`config.mk`:
```
export PLATFORM = ihp-sg13g2
export DESIGN_NAME = exc_controller
export DESIGN_NICKNAME = d
export VERILOG_FILES = /design/src/rtl/exc_pkg.sv /design/src/rtl/exc_cp0_regs.sv /design/src/rtl/exc_controller.sv
export SDC_FILE = /design/constraint.sdc
export NUM_CORES = 1
export LEC_CHECK = 0
export CAP_MARGIN = 40
export CELL_PAD_IN_SITES_DETAIL_PLACEMENT = 1
export CELL_PAD_IN_SITES_GLOBAL_PLACEMENT = 1
export CORE_MARGIN = 20
export CORE_UTILIZATION = 50
export DETAILED_ROUTE_END_ITERATION = 16
export DONT_BUFFER_PORTS = 1
export PLACE_DENSITY_LB_ADDON = 0.05
export SYNTH_ARGS = -nofsm -noshare
export SYNTH_HDL_FRONTEND = slang
export SYNTH_HIERARCHICAL = 1
export SYNTH_SLANG_ARGS = --single-unit
```
`constraint.sdc`:
```
create_clock -name clk -period 3.6 [get_ports clk]
set_input_delay 0.54 -clock clk [delete_from_list [all_inputs] [get_ports clk]]
set_output_delay 0.54 -clock clk [all_outputs]
set_load 0.02 [all_outputs]
```
`src/rtl/exc_pkg.sv`:
```
// rtl/exc_pkg.sv - shared encodings for the exception sequencer and its CP0 registers
package exc_pkg;

    typedef enum logic [1:0] {
        ST_RUN      = 2'd0,
        ST_FLUSH    = 2'd1,
        ST_REDIRECT = 2'd2
    } exc_state_e;

    localparam logic [4:0] CP0_SR    = 5'd12;
    localparam logic [4:0] CP0_CAUSE = 5'd13;
    localparam logic [4:0] CP0_EPC   = 5'd14;

    localparam logic [4:0] EXC_INT = 5'd0;
    localparam logic [4:0] EXC_RI  = 5'd10;
    localparam logic [4:0] EXC_OV  = 5'd12;

    localparam int SR_IE_BIT    = 0;
    localparam int SR_EXL_BIT   = 1;
    localparam int IM_LSB       = 10;
    localparam int IM_MSB       = 15;
    localparam int CAUSE_BD_BIT = 31;
    localparam int EXC_LSB      = 2;
    localparam int EXC_MSB      = 6;

endpackage

```
`src/rtl/exc_cp0_regs.sv`:
```
// rtl/exc_cp0_regs.sv - SR/Cause/EPC/LastPC storage with combinational MFC0 read mux
module exc_cp0_regs
    import exc_pkg::*;
(
    input  logic        clk_i,
    input  logic        reset_i,
    input  logic [5:0]  hw_int_i,
    input  logic        run_i,
    input  logic [31:0] pcm_i,
    input  logic        bdm_i,
    input  logic        trap_i,
    input  logic [4:0]  trap_code_i,
    input  logic        eret_i,
    input  logic        wr_en_i,
    input  logic [4:0]  addr_i,
    input  logic [31:0] wr_data_i,
    output logic [31:0] rd_data_o,
    output logic [5:0]  sr_im_o,
    output logic        sr_ie_o,
    output logic        sr_exl_o,
    output logic [31:0] epc_o
);

    logic [5:0]  im_q;
    logic        exl_q;
    logic        ie_q;
    logic [5:0]  ip_q;
    logic        bd_q;
    logic [4:0]  code_q;
    logic [31:0] epc_q;
    logic [31:0] last_pc_q;
    logic [31:0] epc_d;

    // A bubble has no PC of its own, so resume after the last real instruction.
    always_comb begin
        if (bdm_i) begin
            epc_d = pcm_i - 32'd4;
        end else if (pcm_i == 32'd0) begin
            epc_d = last_pc_q + 32'd4;
        end else begin
            epc_d = pcm_i;
        end
    end

    always_ff @(posedge clk_i or posedge reset_i) begin
        if (reset_i) begin
            im_q      <= '0;
            exl_q     <= 1'b0;
            ie_q      <= 1'b0;
            ip_q      <= '0;
            bd_q      <= 1'b0;
            code_q    <= '0;
            epc_q     <= '0;
            last_pc_q <= '0;
        end else begin
            ip_q <= hw_int_i;
            if (run_i && (pcm_i != 32'd0)) begin
                last_pc_q <= pcm_i;
            end
            if (trap_i) begin
                exl_q  <= 1'b1;
                code_q <= trap_code_i;
                bd_q   <= bdm_i;
                epc_q  <= epc_d;
            end else if (eret_i) begin
                exl_q <= 1'b0;
            end else if (wr_en_i) begin
                if (addr_i == CP0_SR) begin
                    im_q  <= wr_data_i[IM_MSB:IM_LSB];
                    exl_q <= wr_data_i[SR_EXL_BIT];
                    ie_q  <= wr_data_i[SR_IE_BIT];
                end else if (addr_i == CP0_EPC) begin
                    epc_q <= wr_data_i;
                end
            end
        end
    end

    always_comb begin
        rd_data_o = '0;
        case (addr_i)
            CP0_SR: begin
                rd_data_o[IM_MSB:IM_LSB] = im_q;
                rd_data_o[SR_EXL_BIT]    = exl_q;
                rd_data_o[SR_IE_BIT]     = ie_q;
            end
            CP0_CAUSE: begin
                rd_data_o[CAUSE_BD_BIT]    = bd_q;
                rd_data_o[IM_MSB:IM_LSB]   = ip_q;
                rd_data_o[EXC_MSB:EXC_LSB] = code_q;
            end
            CP0_EPC: rd_data_o = epc_q;
            default: rd_data_o = '0;
        endcase
    end

    assign sr_im_o  = im_q;
    assign sr_ie_o  = ie_q;
    assign sr_exl_o = exl_q;
    assign epc_o    = epc_q;

endmodule

```
`src/rtl/exc_controller.sv`:
```
// rtl/exc_controller.sv - M-stage trap/ERET decision, pipeline flush and fetch redirect sequencer
module exc_controller
    import exc_pkg::*;
#(
    parameter logic [31:0] HANDLER_ADDR = 32'h0000_4180
) (
    input  logic        clk,
    input  logic        reset,
    input  logic [5:0]  HWInt,
    input  logic        ErrorOvM,
    input  logic        ErrorRlM,
    input  logic [31:0] PCM,
    input  logic        BDM,
    input  logic        EretM,
    input  logic        CP0We,
    input  logic [4:0]  CP0Addr,
    input  logic [31:0] CP0Din,
    output logic [31:0] CP0Dout,
    output logic        FlushReq,
    output logic        RedirectValid,
    output logic [31:0] RedirectPC,
    input  logic        RedirectAck,
    output logic        EXL
);

    exc_state_e  state_q;
    logic        flush_q;
    logic        rvalid_q;
    logic [31:0] rpc_q;

    logic [5:0]  sr_im;
    logic        sr_ie;
    logic        sr_exl;
    logic [31:0] epc;

    logic        in_run;
    logic        pc_valid;
    logic        int_req;
    logic        trap;
    logic [4:0]  trap_code;
    logic        eret;
    logic        cp0_wr;

    assign in_run    = (state_q == ST_RUN);
    assign pc_valid  = (PCM != 32'd0);
    assign int_req   = sr_ie & ~sr_exl & (|(HWInt & sr_im));
    assign trap      = in_run & (int_req | (pc_valid & (ErrorRlM | ErrorOvM)));
    assign trap_code = int_req ? EXC_INT : (ErrorRlM ? EXC_RI : EXC_OV);
    assign eret      = in_run & ~trap & EretM & pc_valid;
    assign cp0_wr    = in_run & ~trap & ~eret & CP0We;

    exc_cp0_regs u_cp0 (
        .clk_i       (clk),
        .reset_i     (reset),
        .hw_int_i    (HWInt),
        .run_i       (in_run),
        .pcm_i       (PCM),
        .bdm_i       (BDM),
        .trap_i      (trap),
        .trap_code_i (trap_code),
        .eret_i      (eret),
        .wr_en_i     (cp0_wr),
        .addr_i      (CP0Addr),
        .wr_data_i   (CP0Din),
        .rd_data_o   (CP0Dout),
        .sr_im_o     (sr_im),
        .sr_ie_o     (sr_ie),
        .sr_exl_o    (sr_exl),
        .epc_o       (epc)
    );

    // The redirect target is latched on entry so it stays stable for the whole handshake.
    always_ff @(posedge clk or posedge reset) begin
        if (reset) begin
            state_q  <= ST_RUN;
            flush_q  <= 1'b0;
            rvalid_q <= 1'b0;
            rpc_q    <= '0;
        end else begin
            case (state_q)
                ST_RUN: begin
                    if (trap || eret) begin
                        state_q  <= ST_FLUSH;
                        flush_q  <= 1'b1;
                        rvalid_q <= 1'b1;
                        rpc_q    <= trap ? HANDLER_ADDR : epc;
                    end
                end
                ST_FLUSH: begin
                    state_q <= ST_REDIRECT;
                end
                ST_REDIRECT: begin
                    if (RedirectAck) begin
                        state_q  <= ST_RUN;
                        flush_q  <= 1'b0;
                        rvalid_q <= 1'b0;
                    end
                end
                default: begin
                    state_q  <= ST_RUN;
                    flush_q  <= 1'b0;
                    rvalid_q <= 1'b0;
                end
            endcase
        end
    end

    assign FlushReq      = flush_q;
    assign RedirectValid = rvalid_q;
    assign RedirectPC    = rpc_q;
    assign EXL           = sr_exl;

endmodule
```
==> reports/qor.yml <==
worst_setup_path:
  r2r-end: "u_cp0/epc_o[3]"
  rrSetupSlack_ns: 1.52
  crit_family: "simple AND/OR/NAND/NOR gates"
  required_ns: 3.84
  cp_num_cells: 13
  setup.worst_path.start_class: "input port"
  r2r.worst_path.cells: 13
  path_class: "input port to register"
  crit_path_end_kind: "register"
  worstPathCellList: "nor4_1 -> and4_1 -> a21o_1 -> nand3_1 -> nor2_2 -> nand3b_1 -> nor3_1 -> buf_1 -> buf_1 -> buf_1 -> mux2_1 -> nand2_1 -> o21ai_1"
  slowest_delay_ns: 0.25
  crit_end: "u_cp0/epc_o[3]"
  cp_slowest_cell: "and4_1"
  r2r_start: "u_cp0/sr_im_o[3]"
  worstPathArrival_ns: 2.53
  crit_fanout: 8
  crit_top_cell: "buf_1"
  cp-startpoint: "PCM[11]"
  critPathBufInv: 3
routing:
  ant_nets: 0
  totalWireLength_um: 32100
  firstDrtPassIters: 4
  remaining_drc_errors: 0
  dr_total_vias: 5685
  drt-wirelength-per-cell_um: 39.6
  wl_metal3_um: 15300
  drt-initial-drc-count: 268
  vias_per_cell: 7.02
  wl_metal2_um: 16200
  wl_metal4_um: 557
min_path:
  hold_class: "input port to register"
cts:
  cts.sinks: 119
  cts.reportedPaths.clkPinSlew_ns: 0.02
  cts_tree: "built"
  h-tree-depth: 5
  cts_hold_buf: 0
  cts_buffers: 49
  ctsResizeCount: 0
  ctsRootBufferMaster: "buf_8"
  cts_setup_buffers: 0
  cts_buffer_depth: 3
  clk_latency_ns: 0.37
synth:
  synth_common_cells: "dfrbpq_1, nand2_1, mux2_1"
  synth_top_area_frac: 0.458
  synth_cells: 743
  yosys.cell_types.count: 35
  seq_area_frac_synth: 0.458
  yosys-top-cells-area: "dfrbpq_1, mux2_1, nand2_1, a21oi_2, a21oi_1"
  yosys.area.top_type: "dfrbpq_1"
  synth_ff_type: "dfrbpq_1"
  synth.most_common_cell: "dfrbpq_1"
  syn-mean-instance-area_um2: 17.1
  synth.ff_latch_count: 119
  synth_area_mm2: 0.0127
  ys_warn_count: 4
pwr:
  power.switching_mw: 1.58
  finalPower_mw: 6.03
  p_leak_nw: 683
  pwr-share-seq: 0.498
  ir_drop_v: 0.00368
  power_density_mw_per_mm2: 427
  comb_power_share: 0.195
  p_clk_frac: 0.307
  swShare: 0.262
  internal_power_mw: 4.45
final_layout:
  drive_gt1_frac: 0.114
  final_net_count: 886
  nFillCells: 1533
  final_core_utilization: 0.573
  area_growth_syn_to_layout_pct: 11.1
  diodes: 0
grt:
  antenna_found_initial: 0
  grt_pass1_wl_um: 47300
  first_global_vias: 6162
  grt_overflow_total: 0
  grt_max_degree: 18
  track_usage: 0.107
status:
  status: "finished with violations"
  violations: "max-fanout violations"
timing:
  rsz0062_at_grt: "false"
  slew_headroom: 0.801
  fanout_violations: 1
  finalSetupViolCount: 0
  clock-skew-final_ns: 0.0105
  finalCritPeriodShare: 0.634
  worst_pin_slew_ns: 0.499
  fmax_mhz: 438
  setup_tns_ns: 0
  hold_viol_final: 0
  drv_slew: 0
  post-route-min-period_ns: 2.28
  worst_slack_ns: 1.32
placement:
  gp_congestion: 0.524
  io_buffers: 0
  dpl_worst_slack_ns: 0.935
  place_hpwl_um: 25700
die:
  fp.coreArea_mm2: 0.0247
  die_w_um: 200
  num_io_pins: 150
  rows: 41
  die_h_um: 200
  tap_cells: 0
  die-area_mm2: 0.0398
  initial_utilization: 0.516
job:
  maxCapViolCount: 0
-- routing by layer --
| layer | part of all wire | track usage | up-vias |
|---|---|---|---|
| Metal1 | - | - | 2812 |
| Metal2 | 0.51 | 0.256 | 2798 |
| Metal3 | 0.48 | 0.180 | 75 |
| Metal4 | 0.017 | 0.00135 | 0 |
| Metal5 | 0 | 0 | - |
-- placed cells by master (no fill, tap or decap), types with 6 or more instances in the layout --
cell	n
nand4_1	12
or2_1	7
buf_16	16
buf_8	33
nor2_1	36
nor3_1	18
a21oi_2	29
a22oi_1	18
nand2_1	87
nor2b_1	15
and2_1	26
nand2b_1	6
o21ai_1	29
a21oi_1	45
xor2_1	13
xnor2_1	28
nand3_1	24
a221oi_1	10
nand3b_1	9
or4_1	7
a21o_1	7
dfrbpq_1	119
inv_1	36
nor4_1	13
nor4_2	8
buf_1	65
mux2_1	75
-- per-stage QoR --
| step | cells | hold slack, ns | area, um^2 |
|---|---|---|---|
| detailed placement | 752 | 0.298 | 12600 |
| global route | 810 | 0.168 | 14100 |
| CTS | 810 | 0.183 | 14100 |
| finish | 810 | 0.200 | 14100 |
| floorplan | 744 | 0.282 | 12700 |
| global placement | 752 | 0.297 | 12600 |
-- flip-flops by register name, summed over array words and instances, names as in the netlist --
register,count
RedirectPC,32
u_cp0/epc_o,32
u_cp0/last_pc_q,32
u_cp0/ip_q,6
u_cp0/sr_im_o,6
u_cp0/code_q,5
state_q,2
RedirectValid,1
u_cp0/bd_q,1
u_cp0/sr_exl_o,1
u_cp0/sr_ie_o,1
-- power by group through the flow --
stage	Sequential, mW	Clock, mW	Combinational (mW)
2_1_floorplan	2.83	0	1.06
3_3_place_gp	3.01	0	1.12
3_5_place_dp	3.02	0	1.16
4_1_cts	3.01	1.86	1.18
5_1_grt	3.06	1.94	1.29
6_report	3.00	1.86	1.18
-- cells by family after synthesis --
family,count (synthesis),share of synthesized area
XOR/XNOR,41,0.0467
AND/OR/NAND/NOR,283,0.206
flip-flops,119,0.458
buffers and inverters,85,0.0610
other,1,0.000570
multiplexers,75,0.107
AO/OA/AOI/OAI,139,0.121
-- final cells by class --
class	instances	area, um^2	area share
Timing Repair Buffer	66	481	0.0340
Tie cell	2	14.5	0.00103
Clock inverter	9	49.0	0.00346
Multi-Input combinational cell	538	6120	0.433
Inverter	27	147	0.0104
Sequential cell	119	5830	0.412
Clock buffer	49	1500	0.106
-- worst min-delay path by stage --
stage	end	depth (start not counted)	slack, ns	from
after global routing	u_cp0/ip_q[2]	0	0.17	HWInt[2]
final	u_cp0/ip_q[3]	0	0.20	HWInt[3]
after global placement	u_cp0/last_pc_q[9]	2	0.30	u_cp0/last_pc_q[9]
after floorplan	u_cp0/last_pc_q[9]	2	0.28	u_cp0/last_pc_q[9]
after CTS	u_cp0/ip_q[2]	0	0.18	HWInt[2]
after detailed placement	u_cp0/last_pc_q[9]	2	0.30	u_cp0/last_pc_q[9]
(Power assumes the default switching activity.)
